### config.mk
export PLATFORM = ihp-sg13g2
export DESIGN_NAME = meduram_read_collector
export DESIGN_NICKNAME = d
export VERILOG_FILES = /design/src/rtl/meduram_read_collector.sv
export SDC_FILE = /design/constraint.sdc
export NUM_CORES = 1
export LEC_CHECK = 0
export BUFFER_PORTS_ARGS = -buffer_cell sg13g2_buf_2
export CAP_MARGIN = 20
export CORE_UTILIZATION = 50
export CTS_BUF_LIST = sg13g2_buf_8
export CTS_CLUSTER_SIZE = 4
export DETAILED_ROUTE_END_ITERATION = 10
export GPL_TIMING_DRIVEN = 0
export HOLD_SLACK_MARGIN = 0.03
export PLACE_DENSITY = 0.73
export REMOVE_ABC_BUFFERS = 1
export SLEW_MARGIN = 5
export SYNTH_ARGS = -nofsm -noshare
export SYNTH_HDL_FRONTEND = slang
export SYNTH_SLANG_ARGS = --single-unit
export TNS_END_PERCENT = 50
### constraint.sdc
create_clock -name aclk -period 1.8 [get_ports aclk]
set_input_delay 0.45 -clock aclk [delete_from_list [all_inputs] [get_ports aclk]]
set_output_delay 0.45 -clock aclk [all_outputs]
set_load 0.05 [all_outputs]
### src/rtl/meduram_read_collector.sv
// Per-read-agent collector: aligns the accounter's bank select to the RAM latency, picks the bank word, queues it in an FWFT FIFO.
// Latency: rden in cycle T -> rdvalid at T+RAM_LATENCY+1 at the earliest; one word per cycle sustained.
// Backpressure: rdready stalls the FIFO head; rdaccept withholds credits so in-flight reads always fit.
// Optional sticky protocol-error detection is built when MEDURAM_RD_OVERFLOW_CHECK_EN is defined.
module meduram_read_collector #(
    parameter int ADDR_WIDTH      = 8,
    parameter int DATA_WIDTH      = 8,
    parameter int NB_WRAGENT      = 2,
    parameter int NB_RDAGENT      = 2,
    parameter int WRITE_COLLISION = 1,
    parameter int SELECT_WIDTH    = (NB_WRAGENT == 1 ? 1 : $clog2(NB_WRAGENT)) + WRITE_COLLISION,
    parameter int RAM_LATENCY     = 1,
    parameter int FIFO_DEPTH      = 4
) (
    input  logic                                       aclk,
    input  logic                                       aresetn,
    input  logic [NB_RDAGENT-1:0]                      rden,
    input  logic [NB_RDAGENT*SELECT_WIDTH-1:0]         bank_select,
    input  logic [NB_RDAGENT*NB_WRAGENT*DATA_WIDTH-1:0] bank_rddata,
    output logic [NB_RDAGENT-1:0]                      rdaccept,
    output logic [NB_RDAGENT-1:0]                      rdvalid,
    input  logic [NB_RDAGENT-1:0]                      rdready,
    output logic [NB_RDAGENT*DATA_WIDTH-1:0]           rddata,
    output logic [NB_RDAGENT-1:0]                      rdcollision,
    output logic [NB_RDAGENT-1:0]                      rd_overflow
);

    localparam int IDXW = SELECT_WIDTH - WRITE_COLLISION;
    localparam int CW   = $clog2(FIFO_DEPTH + RAM_LATENCY + 1);
    localparam int PW   = $clog2(FIFO_DEPTH);

    if (ADDR_WIDTH < 1) begin : g_bad_addr
        $error("ADDR_WIDTH must be at least 1");
    end
    if (RAM_LATENCY < 1 || RAM_LATENCY > 4) begin : g_bad_lat
        $error("RAM_LATENCY must be in 1..4");
    end
    if (FIFO_DEPTH < 2 || (FIFO_DEPTH & (FIFO_DEPTH - 1)) != 0) begin : g_bad_depth
        $error("FIFO_DEPTH must be a power of 2 and at least 2");
    end

    for (genvar i = 0; i < NB_RDAGENT; i++) begin : g_agent
        logic [RAM_LATENCY-1:0]  pipe_vld;
        logic [SELECT_WIDTH-1:0] pipe_sel [RAM_LATENCY];
        logic [SELECT_WIDTH-1:0] last_sel;
        logic [IDXW-1:0]         idx;
        logic [DATA_WIDTH-1:0]   push_dat;
        logic                    push_col;
        logic [CW-1:0]           inflight;
        logic [CW-1:0]           occ;
        logic [PW-1:0]           wr_ptr;
        logic [PW-1:0]           rd_ptr;
        logic [DATA_WIDTH:0]     mem [FIFO_DEPTH];
        logic                    full;
        logic                    head_vld;
        logic                    push;
        logic                    pop;

        always_ff @(posedge aclk or negedge aresetn) begin
            if (!aresetn) begin
                pipe_vld <= '0;
                for (int k = 0; k < RAM_LATENCY; k++) pipe_sel[k] <= '0;
            end else begin
                pipe_vld[0] <= rden[i];
                pipe_sel[0] <= bank_select[i*SELECT_WIDTH +: SELECT_WIDTH];
                for (int k = 1; k < RAM_LATENCY; k++) begin
                    pipe_vld[k] <= pipe_vld[k-1];
                    pipe_sel[k] <= pipe_sel[k-1];
                end
            end
        end

        assign last_sel = pipe_sel[RAM_LATENCY-1];
        assign idx      = last_sel[IDXW-1:0];

        // Out-of-range bank indices read as zero rather than aliasing a real bank.
        always_comb begin
            push_dat = '0;
            for (int w = 0; w < NB_WRAGENT; w++) begin
                if (int'(idx) == w) begin
                    push_dat = bank_rddata[(i*NB_WRAGENT + w)*DATA_WIDTH +: DATA_WIDTH];
                end
            end
        end

        if (WRITE_COLLISION != 0) begin : g_col
            assign push_col = last_sel[SELECT_WIDTH-1];
        end else begin : g_nocol
            assign push_col = 1'b0;
        end

        always_comb begin
            inflight = '0;
            for (int k = 0; k < RAM_LATENCY; k++) begin
                inflight = inflight + CW'(pipe_vld[k]);
            end
        end

        assign full     = (occ == CW'(FIFO_DEPTH));
        assign head_vld = (occ != '0);
        assign push     = pipe_vld[RAM_LATENCY-1] & ~full;
        assign pop      = head_vld & rdready[i];

        always_ff @(posedge aclk or negedge aresetn) begin
            if (!aresetn) begin
                occ    <= '0;
                wr_ptr <= '0;
                rd_ptr <= '0;
                for (int k = 0; k < FIFO_DEPTH; k++) mem[k] <= '0;
            end else begin
                if (push) begin
                    mem[wr_ptr] <= {push_col, push_dat};
                    wr_ptr      <= wr_ptr + PW'(1);
                end
                if (pop) begin
                    rd_ptr <= rd_ptr + PW'(1);
                end
                occ <= occ + CW'(push) - CW'(pop);
            end
        end

        // Credits count queued words plus reads still travelling the align pipeline.
        assign rdaccept[i] = (occ + inflight) < CW'(FIFO_DEPTH);
        assign rdvalid[i]  = head_vld;
        assign rddata[i*DATA_WIDTH +: DATA_WIDTH] = mem[rd_ptr][DATA_WIDTH-1:0];
        assign rdcollision[i] = mem[rd_ptr][DATA_WIDTH];

`ifdef MEDURAM_RD_OVERFLOW_CHECK_EN
        logic ovf;
        always_ff @(posedge aclk or negedge aresetn) begin
            if (!aresetn) begin
                ovf <= 1'b0;
            end else if (rden[i] & ~rdaccept[i]) begin
                ovf <= 1'b1;
            end
        end
        assign rd_overflow[i] = ovf;
`else
        assign rd_overflow[i] = 1'b0;
`endif
    end

endmodule

### ihp-sg13g2_excerpts/config.mk
# Excerpt of ihp-sg13g2/config.mk
# The design's config.mk overrides what is set with ?=.
export DONT_USE_CELLS += \
sg13g2_lgcp_1 \
sg13g2_sighold \
sg13g2_slgcp_1 \
sg13g2_dfrbp_2
export IO_PLACER_V ?= Metal2
export IO_PLACER_H ?= Metal3
export CORE_MARGIN ?= 17.5
export PLACE_DENSITY ?= 0.65
export MIN_ROUTING_LAYER    ?= Metal2
export MAX_ROUTING_LAYER    ?= Metal5
### ihp-sg13g2_excerpts/tech.lef
# Excerpt of ihp-sg13g2/lef/sg13g2_tech.lef
LAYER Metal1
  TYPE ROUTING ;
  DIRECTION HORIZONTAL ;
  PITCH 0.42 ;
  WIDTH 0.16 ;
END Metal1
LAYER Metal2
  TYPE ROUTING ;
  DIRECTION VERTICAL ;
  PITCH 0.48 ;
  WIDTH 0.20 ;
END Metal2
LAYER Metal3
  TYPE ROUTING ;
  DIRECTION HORIZONTAL ;
  PITCH 0.42 ;
  WIDTH 0.20 ;
END Metal3
LAYER Metal4
  TYPE ROUTING ;
  DIRECTION VERTICAL ;
  PITCH 0.48 ;
  WIDTH 0.20 ;
END Metal4
LAYER Metal5
  TYPE ROUTING ;
  DIRECTION HORIZONTAL ;
  PITCH 0.42 ;
  WIDTH 0.20 ;
END Metal5
# Excerpt of ihp-sg13g2/lef/sg13g2_stdcell.lef
SITE CoreSite
  CLASS CORE ;
  SIZE 0.48 BY 3.78 ;
END CoreSite
### ihp-sg13g2_excerpts/setRC.tcl
# Excerpt of ihp-sg13g2/setRC.tcl
# Resistance in kohm and capacitance in pF, per um of wire. Final timing uses extracted values instead.
set_layer_rc -layer Metal2 -resistance 2.53519E-03 -capacitance 1.69121E-04
set_layer_rc -layer Metal3 -resistance 1.54329E-03 -capacitance 1.82832E-04
set_layer_rc -layer Metal4 -resistance 6.31424E-04 -capacitance 1.66454E-04
set_layer_rc -layer Metal5 -resistance 6.84051E-04 -capacitance 8.57431E-05
set_wire_rc -signal -resistance 2.07259E-03 -capacitance 1.73072E-04
set_wire_rc -clock -resistance 2.48603E-03 -capacitance 1.44812E-04
### ihp-sg13g2_excerpts/cells.lib
/* Parts of the Liberty data used for synthesis and timing (excerpt, values as in the source).
   Cells: for some kinds of gate, the type with the most total area after synthesis of the first
   run. It also covers part of the worst setup path after synthesis of the first run. Delay tables
   are given for some arcs of that path, cut to the rows and columns near its slews and loads. Where
   several tables fit an arc's edges, the slowest sets its delay; tables that set no delay on this
   path are left out. Other cells, attributes and tables are omitted. */
/* ihp-sg13g2/lib/sg13g2_stdcell_typ_1p20V_25C.lib */
library (sg13g2_stdcell_typ_1p20V_25C) {
  delay_model : table_lookup;
  capacitive_load_unit (1,pf);
  leakage_power_unit : "1pW";
  time_unit : "1ns";
  voltage_unit : "1V";
  nom_temperature : 25;
  nom_voltage : 1.2;
  operating_conditions (sg13g2_stdcell_typ_1p20V_25C) {
    process : 1;
    temperature : 25;
    voltage : 1.2;
  }
  lu_table_template (TIMING_DELAY_7x7ds1) {
    variable_1 : input_net_transition;
    variable_2 : total_output_net_capacitance;
  }
  cell (sg13g2_buf_2) {
    area : 9.072;
    pin (X) {
      direction : "output";
      function : "A";
      timing () {
        related_pin : "A";
        timing_sense : positive_unate;
        timing_type : combinational;
        cell_rise (TIMING_DELAY_7x7ds1) {
          index_1 ("0.0186, 0.0966, 0.174");
          index_2 ("0.078, 0.1296");
          values ( \
            "0.169967, 0.241918", \
            "0.20844, 0.280341", \
            "0.234213, 0.306203" \
          );
        }
      }
    }
    pin (A) {
      direction : "input";
      capacitance : 0.00261926;
    }
  }
  cell (sg13g2_buf_8) {
    area : 23.5872;
    cell_leakage_power : 692.69;
    pin (X) {
      direction : "output";
      function : "A";
    }
    pin (A) {
      direction : "input";
      capacitance : 0.00856578;
    }
  }
  cell (sg13g2_dfrbpq_1) {
    area : 48.9888;
    cell_leakage_power : 510.516;
    pin (Q) {
      direction : "output";
      function : "IQ";
      timing () {
        related_pin : "CLK";
        timing_sense : non_unate;
        timing_type : rising_edge;
        cell_rise (TIMING_DELAY_7x7ds1) {
          index_1 ("0.0186, 0.0966");
          index_2 ("0.001, 0.0234");
          values ( \
            "0.156312, 0.221556", \
            "0.193883, 0.259702" \
          );
        }
      }
    }
    pin (CLK) {
      direction : "input";
      capacitance : 0.00276968;
    }
    pin (D) {
      direction : "input";
      capacitance : 0.00141962;
    }
    pin (RESET_B) {
      direction : "input";
      capacitance : 0.00508666;
    }
    ff (IQ,IQN) {
      clear : "RESET_B'";
      clocked_on : "CLK";
      next_state : "D";
    }
  }
  cell (sg13g2_mux2_1) {
    area : 18.144;
    cell_leakage_power : 246.339;
    pin (X) {
      direction : "output";
      function : "(!S*A0)+(S*A1)";
    }
    pin (A0) {
      direction : "input";
      capacitance : 0.00278055;
    }
    pin (A1) {
      direction : "input";
      capacitance : 0.00288461;
    }
    pin (S) {
      direction : "input";
      capacitance : 0.00505031;
    }
  }
  cell (sg13g2_mux4_1) {
    area : 38.1024;
    pin (X) {
      direction : "output";
      function : "(A0*(!S0*!S1))+(A1*(S0*!S1))+(A2*(!S0*S1))+(A3*(S0*S1))";
      timing () {
        related_pin : "S0";
        timing_sense : negative_unate;
        timing_type : combinational;
        when : "(A2 * !A3 * S1)";
        cell_fall (TIMING_DELAY_7x7ds1) {
          index_1 ("0.0966, 0.174, 0.3294");
          index_2 ("0.039, 0.0648");
          values ( \
            "0.355565, 0.416041", \
            "0.380296, 0.440952", \
            "0.417106, 0.477745" \
          );
        }
      }
    }
    pin (A0) {
      direction : "input";
      capacitance : 0.0027824;
    }
    pin (A1) {
      direction : "input";
      capacitance : 0.00275974;
    }
    pin (A2) {
      direction : "input";
      capacitance : 0.00278105;
    }
    pin (A3) {
      direction : "input";
      capacitance : 0.00284281;
    }
    pin (S0) {
      direction : "input";
      capacitance : 0.00824878;
    }
    pin (S1) {
      direction : "input";
      capacitance : 0.00501805;
    }
  }
  cell (sg13g2_xnor2_1) {
    area : 14.5152;
    cell_leakage_power : 194.767;
    pin (Y) {
      direction : "output";
      function : "!(A^B)";
    }
    pin (A) {
      direction : "input";
      capacitance : 0.00562179;
    }
    pin (B) {
      direction : "input";
      capacitance : 0.00508831;
    }
  }
}
Use of the excerpt's cells after synthesis of the first run:

Instances and area
* dfrbpq_1: count 92, area of all instances 4507.0 µm²
* mux2_1: count 89, area of all instances 1614.8 µm²
* mux4_1: count 18, area of all instances 685.8 µm²
* buf_8: count 5, area of all instances 117.9 µm²
* xnor2_1: count 7, area of all instances 101.6 µm²
* buf_2: count 3, area of all instances 27.2 µm²
* other types (22): count 90, area of all instances 954.4 µm²
* all cells: count 304, area of all instances 8008.8 µm²

Worst setup path after synthesis of the first run, arc by arc:

Ideal clock, no wire load.

* kind: register to output
* clock arrival at the launching flip-flop: 0.0000 ns

Arc by arc
* dfrbpq_1: pins CLK -> Q, edge in and out rise -> rise, slew at the input 0.0000 ns, load capacitance 0.0125 pF, arc delay 0.1808 ns
* buf_2: pins A -> X, edge in and out rise -> rise, slew at the input 0.0613 ns, load capacitance 0.0872 pF, arc delay 0.2039 ns
* mux4_1: pins S0 -> X, edge in and out rise -> fall, slew at the input 0.1858 ns, load capacitance 0.0500 pF, arc delay 0.4090 ns

* data arrival time: 0.7936 ns
* required time: 1.3500 ns
* slack: 0.5564 ns

==> results.sh, run 1 <==
export IMPL_status="complete, but fails checks"
export IMPL_failed_checks="max-fanout violations"
export IMPL_portBuffers=63
export IMPL_dr_wl_metal3_mm=5.85
export IMPL_max_freq_ghz=0.597
export IMPL_synth_seq_cells=92
export IMPL_cts_hold_buf=0
export IMPL_hold_depth=1
export IMPL_crit_fanout=8
export IMPL_grt_max_degree=17
export IMPL_finalCritPeriodShare_pct=93.1
export IMPL_critPathLaunchType="flop"
export IMPL_synth_warnings=1
export IMPL_hp_class="flop to flop"
export IMPL_grt_pass1_wl_mm=20.4
export IMPL_cts_htree_levels=4
export IMPL_clock_sinks=92
export IMPL_die_area_um2=26100
export IMPL_seq_area_frac_synth_pct=56.3
export IMPL_syn_to_final_growth_pct=10.9
export IMPL_postSynthAreaPerCell_um2=26.3
export IMPL_fin_cells=399
export IMPL_drc=0
export IMPL_arrival_ns=1.23
export IMPL_rsz0062_at_grt="no"
export IMPL_setup_viol=0
export IMPL_endpoint_kind="primary output"
export IMPL_drv_cap=0
export IMPL_final_common_cell="dfrbpq_1"
export IMPL_synth_comb_area_leader="multiplexers"
export IMPL_p_leak_nw=495
export IMPL_io_pin_count=66
export IMPL_final_hold_violation_count=0
export IMPL_syn_area_um2=8010
export IMPL_drtIter0Drc=124
export IMPL_finalClockSkew_ns=0.00463
export IMPL_vias_per_cell=6.49
export IMPL_muxShareOfSynthArea_pct=28.7
export IMPL_first_pass_iters=4
export IMPL_initial_utilization_pct=50.9
export IMPL_clk_path_buf_depth=2
export IMPL_dp_cells=378
export IMPL_nFillCells=786
export IMPL_row_count=33
export IMPL_clock_latency_ns=0.23
export IMPL_synth_cell_types=28
export IMPL_num_vias=2590
export IMPL_dp_hpwl_mm=9.73
export IMPL_critPathRequiredTime_ns=1.35
export IMPL_synth_simple_gate_area_share_pct=6.00
export IMPL_taps=0
export IMPL_antennaDiodeCount=0
export IMPL_path_clk_slew_ns=0.03
export IMPL_synth_cells=304
export IMPL_die_w_um=162
export IMPL_wl_metal4_um=115
export IMPL_cts_root_buf="buf_8"
export IMPL_rr_worst_depth=5
export IMPL_synth_compound_area_share_pct=1.79
export IMPL_drv_fanout=1
export IMPL_antenna_found_initial=0
export IMPL_path_class="flop to primary output"
export IMPL_dpl_instance_area_um2=8450
export IMPL_final_cell_mix="dfrbpq_1, mux2_1, buf_2"
export IMPL_grt_usage_pct=6.97
export IMPL_detail_route_wl_per_cell_um=32.4
export IMPL_core_um2=15700
export IMPL_cts_tree="built"
export IMPL_cts_buffers=17
export IMPL_wl_metal2_mm=6.98
export IMPL_die_height_um=162
export IMPL_nets=439
export IMPL_synth_xor_area_share_pct=2.17
export IMPL_grt_overflow=0
export IMPL_fin_area_um2=8880
export IMPL_slew_limit_headroom_pct=87.9
export IMPL_drv_slew=0
export IMPL_ir_worst_vdd_v=0.00849
export IMPL_grt_pass1_vias=2927
export IMPL_antenna_left=0
export IMPL_drt_total_wl_mm=12.9
export IMPL_gp_congestion=0.483
export IMPL_power_density_nw_per_um2=983
export IMPL_layout_drive_gt1_share_pct=22.3
export IMPL_post_route_min_period_ns=1.68
export IMPL_worst_slew_pin_slew_ns=0.303
per-stage QoR:
step                hold WS (ns)  worst slack, ns  util, %  power, W  setup TNS [ns]
CTS                        0.294           0.0907     56.4   0.00878               0
detailed placement         0.287            0.192     53.7   0.00758               0
global placement           0.284          -0.0249     52.0   0.00745          -0.775
global route               0.282           0.0318     56.4   0.00910               0
finish                     0.292            0.125     56.4   0.00873               0
floorplan                  0.270            0.478        -   0.00673               0
cells by family after synthesis:
family | after synthesis
flops | 92
xor+xnor | 12
compound gates | 13
simple gates | 53
buf+inv | 26
mux | 107
other cells | 1
cells in the mapped netlist:
cell type / instances / area, µm²
buf_2: 3 / 27.2
a221oi_1: 2 / 29.0
and3_1: 4 / 50.8
nand2_1: 12 / 87.1
nor2b_2: 2 / 25.4
nor2_2: 2 / 21.8
a21o_1: 1 / 12.7
o21ai_1: 4 / 36.3
tielo: 1 / 7.26
dfrbpq_1: 92 / 4510
buf_8: 5 / 118
nand3b_1: 3 / 38.1
mux4_1: 18 / 686
buf_16: 2 / 90.7
a21oi_2: 2 / 29.0
and2_1: 2 / 18.1
mux2_1: 89 / 1610
xnor2_1: 7 / 102
nand2b_1: 5 / 45.4
buf_1: 10 / 72.6
nand3_1: 6 / 54.4
xor2_1: 5 / 72.6
a21oi_1: 4 / 36.3
nand2_2: 1 / 10.9
buf_4: 6 / 87.1
nor3_1: 4 / 36.3
nor2b_1: 3 / 27.2
nor2_1: 9 / 65.3
path summary, 6_finish.rpt:
path | startpoint | end | slack [ns]
min reg2reg | g_agent[0].wr_ptr[0] | g_agent[0].wr_ptr[0] | 0.29
min in group asynchronous | aresetn | g_agent[0].mem[8] | 0.56
min | g_agent[0].wr_ptr[0] | g_agent[0].wr_ptr[0] | 0.29
max reg2reg | g_agent[1].pipe_vld | g_agent[1].mem[10] | 0.41
max | g_agent[1].rd_ptr[0] | rdcollision[1] | 0.12
max in group asynchronous | aresetn | g_agent[1].mem[18] | 0.63
registers in the layout, summed over array words and instances, names as in the netlist:
register          flops
g_agent.last_sel      4
g_agent.mem          72
g_agent.occ           6
g_agent.pipe_vld      2
g_agent.rd_ptr        4
g_agent.wr_ptr        4
layout make-up:
type / instances / area [µm²] / share of cell area [%]
sequential: 92 / 4510 / 50.8
tie: 2 / 14.5 / 0.163
clock buffer: 17 / 401 / 4.52
multi-input combinational: 185 / 3100 / 34.9
clock inverter: 4 / 21.8 / 0.245
timing repair buffer: 99 / 836 / 9.42
per-layer routing:
metal	vias to the layer above	track usage [%]	share of wire, %
Metal1	1373	-	-
Metal3	21	11.3	45
Metal4	0	0	0.89
Metal5	-	0	0
Metal2	1196	17.3	54
report_power, final:
part           total, W  internal, W  switching, W
clock           0.00119     0.000694      0.000497
sequential      0.00450      0.00410      0.000397
combinational   0.00304      0.00149       0.00155
worst max-delay path, cell delays in order, from the launching register on:
cell and delay, ns:
dfrbpq_1 0.30, buf_2 0.26, mux4_1 0.29, buf_2 0.15
what timing repair did:
item / in CTS / in global routing
gates resized for setup: 2 / 0
setup buffers: 0 / 0
endpoints found under the setup margin: 12 / 0
Note: power is estimated with default switching activity, not from simulation.
==> run 2, diff against run 1 <==
- ABC_AREA: default -> 1
==> run 2 against run 1 <==
- the flow still finishes with violations (max-fanout violations)
- maximum frequency shrank 1.3%
- combinational power rose by 11%
- sequential share of layout area is 1.7 points lower
- synthesized area rose by 0.77%
- register-to-register slack improved by 0.07 ns
- sequential power about the same
- global-route usage increased by 0.88 points
- clock-buffer cell count unchanged
- synthesized cell count rose by 31%
==> results.sh, run 2 <==
export IMPL_status="complete, but fails checks"
export IMPL_failed_checks="max-fanout violations"
export IMPL_gp_congestion=0.473
export IMPL_row_count=33
export IMPL_synth_cell_types=24
export IMPL_rr_worst_depth=8
export IMPL_p_leak_nw=474
export IMPL_top_register="g_agent.mem"
export IMPL_path_class="flop to primary output"
export IMPL_synth_ff_type="dfrbpq_1"
export IMPL_synth_largest_area_cell="dfrbpq_1"
export IMPL_grt_pass1_vias=3449
export IMPL_cts_htree_levels=4
export IMPL_post_place_ws_ns=0.0440
export IMPL_portBuffers=63
export IMPL_first_pass_iters=4
export IMPL_grt_max_degree=17
export IMPL_setup_viol=0
export IMPL_grt_pass1_wl_mm=23.1
export IMPL_die_height_um=162
export IMPL_syn_area_um2=8070
export IMPL_max_freq_ghz=0.589
export IMPL_die_area_um2=26300
export IMPL_drc=0
export IMPL_p_total_w=0.00905
export IMPL_reg_top3="g_agent.mem: 72 flops, g_agent.occ: 6 flops"
export IMPL_final_cell_mix="dfrbpq_1, mux2_1, buf_2"
export IMPL_taps=0
export IMPL_antenna_left=0
export IMPL_power_density_nw_per_um2=986
export IMPL_drv_slew=0
export IMPL_netlist_top_cells_area="dfrbpq_1, mux2_1, a21oi_1, nand2_1, a22oi_1"
export IMPL_antennaDiodeCount=0
export IMPL_clock_latency_ns=0.23
export IMPL_finalClockSkew_ns=0.00305
export IMPL_cts_tree="built"
export IMPL_synth_warnings=1
export IMPL_final_common_cell="dfrbpq_1"
export IMPL_arrival_ns=1.25
export IMPL_finalCritPeriodShare_pct=94.3
export IMPL_hold_depth=2
export IMPL_critPathLaunchType="flop"
export IMPL_nets=539
export IMPL_grt_usage_pct=7.85
export IMPL_detail_route_wl_per_cell_um=29.5
export IMPL_clock_sinks=92
export IMPL_dp_hpwl_mm=11.2
export IMPL_critPathRequiredTime_ns=1.35
export IMPL_antenna_found_initial=0
export IMPL_ir_worst_vdd_v=0.0121
export IMPL_clk_path_buf_depth=2
export IMPL_grt_overflow=0
export IMPL_core_um2=15800
export IMPL_crit_fanout=8
export IMPL_vias_per_cell=6.44
export IMPL_path_clk_slew_ns=0.03
export IMPL_syn_to_final_growth_pct=13.7
export IMPL_drtIter0Drc=163
export IMPL_nFillCells=833
export IMPL_hp_class="flop to flop"
export IMPL_worst_slew_pin_slew_ns=0.271
export IMPL_cts_buffers=17
export IMPL_synth_most_common_cell="dfrbpq_1"
export IMPL_post_route_min_period_ns=1.70
export IMPL_synth_cells=398
export IMPL_die_w_um=162
export IMPL_largest_reg_flops=72
export IMPL_synth_common_cells="dfrbpq_1, mux2_1, nand2_1"
export IMPL_synth_seq_cells=92
export IMPL_setup_ws_ns=0.103
export IMPL_slew_limit_headroom_pct=89.2
export IMPL_drv_cap=0
export IMPL_postSynthAreaPerCell_um2=20.3
export IMPL_layout_drive_gt1_share_pct=24.8
export IMPL_rsz0062_at_grt="yes"
export IMPL_synth_top_area_share_pct=55.9
export IMPL_initial_utilization_pct=51.1
export IMPL_drt_total_wl_mm=14.7
export IMPL_io_pin_count=66
export IMPL_drv_fanout=1
export IMPL_final_hold_violation_count=0
export IMPL_seq_area_frac_synth_pct=55.9
export IMPL_cts_root_buf="buf_8"
export IMPL_endpoint_kind="primary output"
export IMPL_num_vias=3213
## run 2: through the flow
step                      area, µm²  util [%]  TNS (ns)  instances  hold slack (ns)
after floorplan                7820         -         0        377            0.265
after global placement         8390      53.1    -0.671        440            0.280
after detailed placement       8680      54.9         0        480            0.282
after CTS                      9170      58.0  -0.00642        500            0.293
after global routing           9180      58.1   -0.0167        499            0.283
final                          9180      58.1         0        499            0.289
## run 2: worst paths after layout
check	end	startpoint	slack [ns]
max in group asynchronous	g_agent[1].mem[20]	aresetn	0.75
worst min register to register	g_agent[0].wr_ptr[0]	g_agent[0].wr_ptr[0]	0.29
min in group asynchronous	g_agent[0].mem[7]	aresetn	0.65
worst max register to register	g_agent[1].mem[21]	g_agent[1].occ[0]	0.48
worst min-delay path	g_agent[0].wr_ptr[0]	g_agent[0].wr_ptr[0]	0.29
worst max-delay path	rdcollision[1]	g_agent[1].rd_ptr[0]	0.10
## run 2: logic make-up after synthesis
family / share of synthesized area [%]
AOI/OAI and AO/OA: 8.47
buffers and inverters: 5.19
DFF: 55.9
xor gates and xnor gates: 2.16
muxes: 18.0
other: 0.0899
and+or+nand+nor: 10.3
## run 2: power by group
group	switching, W	internal (W)
clock network	0.000494	0.000694
logic	0.00196	0.00141
registers	0.000387	0.00411
## run 2: critical path, stage by stage, from the launching register on
cell and delay [ns]:
dfrbpq_1 0.17, buf_1 0.14, buf_4 0.13, inv_2 0.07
buf_4 0.13, nand2_1 0.07, a22oi_1 0.15, buf_8 0.14
## run 2: layout make-up
class,instances,area (µm²),share of cell area [%]
clock buffers,17,401,4.37
tie cells,2,14.5,0.158
repair buffers,101,940,10.2
clock inverters,4,21.8,0.237
multi-input cells,260,3140,34.2
flip-flops and latches,92,4510,49.1
inverters,23,158,1.72
## run 2: repair_timing
action	CTS	global route
pin swaps	2	0
hold buffers	0	0
setup endpoints to repair	18	14
gates resized for setup	16	3
setup buffers	0	0
endpoints found under the hold margin	0	0
## run 2: per-layer routing
metal   GRT usage (%)  wire length, µm
Metal2           19.7             7880
Metal3           12.3             6360
Metal4          0.224              463
Metal5              0                0
==> run 3, diff against run 2 <==
- GPL_TIMING_DRIVEN: 0 -> default
- SLEW_MARGIN: 5 -> 20
==> run 3 against run 2 <==
- critical path type unchanged
- clock skew barely moved
- sequential power is essentially flat
- the flow still finishes with violations (max-fanout violations)
- critical endpoint is now rddata[6]
- register-to-register slack improved by 0.05 ns
==> results.sh, run 3 (synthesized netlist as in run 2, its figures left out) <==
export IMPL_post_cts_setup_buffer_count=0
export IMPL_startpoint="g_agent[0].rd_ptr[1]"
export IMPL_dp_cells=477
export IMPL_cts_tree="built"
export IMPL_dp_hpwl_mm=10.5
export IMPL_die_height_um=162
export IMPL_p_leak_nw=480
export IMPL_power_density_nw_per_um2=970
export IMPL_first_pass_iters=4
export IMPL_path_class="flop to primary output"
export IMPL_finalSetupTns_ns=0
export IMPL_drt_total_wl_mm=13.4
export IMPL_grt_pass1_wl_mm=21.1
export IMPL_finalClockSkew_ns=0.00258
export IMPL_fin_cells=498
export IMPL_rsz0062_at_grt="no"
export IMPL_cts_buffers=17
export IMPL_critPathRequiredTime_ns=1.35
export IMPL_grt_use_metal3_pct=10.9
export IMPL_drc=0
export IMPL_critPathBufInv=3
export IMPL_final_hold_violation_count=0
export IMPL_failed_checks="max-fanout violations"
export IMPL_reg_top3="g_agent.mem: 72 flops, g_agent.occ: 6 flops"
export IMPL_antenna_found_initial=0
export IMPL_hp_class="flop to flop"
export IMPL_grt_max_degree=17
export IMPL_drv_slew=0
export IMPL_endpoint_kind="primary output"
export IMPL_final_cell_mix="dfrbpq_1, mux2_1, buf_2"
export IMPL_initial_utilization_pct=51.1
export IMPL_grtUsagemetal4_pct=0.0518
export IMPL_die_area_um2=26300
export IMPL_cts_hold_buf=0
export IMPL_crit_slowest_cell="dfrbpq_1"
export IMPL_vias_per_cell=6.11
export IMPL_timing_rr_start="g_agent[1].occ[0]"
export IMPL_grt_pass1_vias=3253
export IMPL_path_delay_family="buffers and inverters"
export IMPL_drtIter0Drc=157
export IMPL_ctsResizeCount=0
export IMPL_rrSetupSlack_ns=0.53
export IMPL_top_register="g_agent.mem"
export IMPL_r2r_end="g_agent[1].mem[20]"
export IMPL_max_stage_delay_ns=0.22
export IMPL_io_pin_count=66
export IMPL_die_w_um=162
export IMPL_path_depth=5
export IMPL_drv_cap=0
export IMPL_antenna_left=0
export IMPL_portBuffers=63
export IMPL_clk_path_buf_depth=2
export IMPL_grt_overflow=0
export IMPL_detail_route_wl_per_cell_um=26.9
export IMPL_grt_usage_pct=7.14
export IMPL_largest_reg_flops=72
export IMPL_cts_root_buf="buf_8"
export IMPL_layout_drive_gt1_share_pct=24.5
export IMPL_path_clk_slew_ns=0.03
export IMPL_grt_busiest_layer="Metal2"
export IMPL_grt_use_metal2_pct=18.5
export IMPL_taps=0
export IMPL_clock_latency_ns=0.23
export IMPL_nFillCells=814
export IMPL_worst_slew_pin_slew_ns=0.291
export IMPL_antennaDiodeCount=0
export IMPL_crit_chain="inv_1, buf_1, a21oi_1, a22oi_1, buf_2"
export IMPL_critPathLaunchType="flop"
export IMPL_syn_to_final_growth_pct=12.6
export IMPL_ir_worst_vdd_v=0.00882
export IMPL_post_route_min_period_ns=1.52
export IMPL_core_um2=15800
export IMPL_final_util_pct=57.5
export IMPL_clock_sinks=92
export IMPL_max_freq_ghz=0.657
export IMPL_setup_viol=0
export IMPL_nets=538
export IMPL_arrival_ns=1.07
export IMPL_row_count=33
export IMPL_slew_limit_headroom_pct=88.4
export IMPL_finalCritPeriodShare_pct=84.6
export IMPL_num_vias=3041
export IMPL_drv_fanout=1
export IMPL_status="complete, but fails checks"
export IMPL_setup_worst_path_end="rddata[6]"
export IMPL_rr_worst_depth=8
export IMPL_crit_fanout=8
export IMPL_final_common_cell="dfrbpq_1"
export IMPL_gp_congestion=0.476
export IMPL_cts_htree_levels=4
-- run 3: metrics by stage --
step | instance area [µm²] | hold WS (ns) | total power [W] | setup WS [ns]
floorplan | 7820 | 0.265 | 0.00674 | 0.436
global placement | 8660 | 0.279 | 0.00759 | 0.544
global route | 9090 | 0.283 | 0.00927 | 0.176
finish | 9090 | 0.286 | 0.00882 | 0.277
detailed placement | 8660 | 0.283 | 0.00768 | 0.520
CTS | 9090 | 0.292 | 0.00887 | 0.260
-- run 3: layout make-up --
| class | instances | area [µm²] | area share (%) |
|---|---|---|---|
| Sequential cell | 92 | 4510 | 49.6 |
| Inverter | 23 | 158 | 1.74 |
| Clock buffer | 17 | 401 | 4.41 |
| Timing Repair Buffer | 100 | 847 | 9.33 |
| Tie cell | 2 | 14.5 | 0.160 |
| Multi-Input combinational cell | 260 | 3140 | 34.5 |
| Clock inverter | 4 | 21.8 | 0.240 |
-- run 3: worst min-delay path by stage --
| stage | start | to | slack (ns) | depth (start not counted) |
|---|---|---|---|---|
| floorplan | g_agent[0].wr_ptr[0] | g_agent[0].wr_ptr[0] | 0.26 | 2 |
| global placement | g_agent[0].wr_ptr[0] | g_agent[0].wr_ptr[0] | 0.28 | 2 |
| detailed placement | g_agent[0].wr_ptr[0] | g_agent[0].wr_ptr[0] | 0.28 | 2 |
| CTS | g_agent[0].wr_ptr[0] | g_agent[0].wr_ptr[0] | 0.29 | 2 |
| global route | bank_select[2] | g_agent[1].last_sel[0] | 0.28 | 1 |
| finish | g_agent[0].wr_ptr[0] | g_agent[0].wr_ptr[0] | 0.29 | 2 |
-- run 3: tightest hold or removal path, delay by kind of cell, from the launching register on --
family | cells | cell delay (ns)
simple gates | 2 | 0.08
flops | 1 | 0.17
-- run 3: metal layers --
layer / up-vias / routed length (µm)
Metal3: 56 / 5710
Metal2: 1360 / 7350
Metal5: - / 0
Metal4: 0 / 346
Metal1: 1625 / -
-- run 3: power by group --
part | switching (W) | internal [W]
logic | 0.00183 | 0.00127
clock network | 0.000486 | 0.000694
registers | 0.000420 | 0.00411
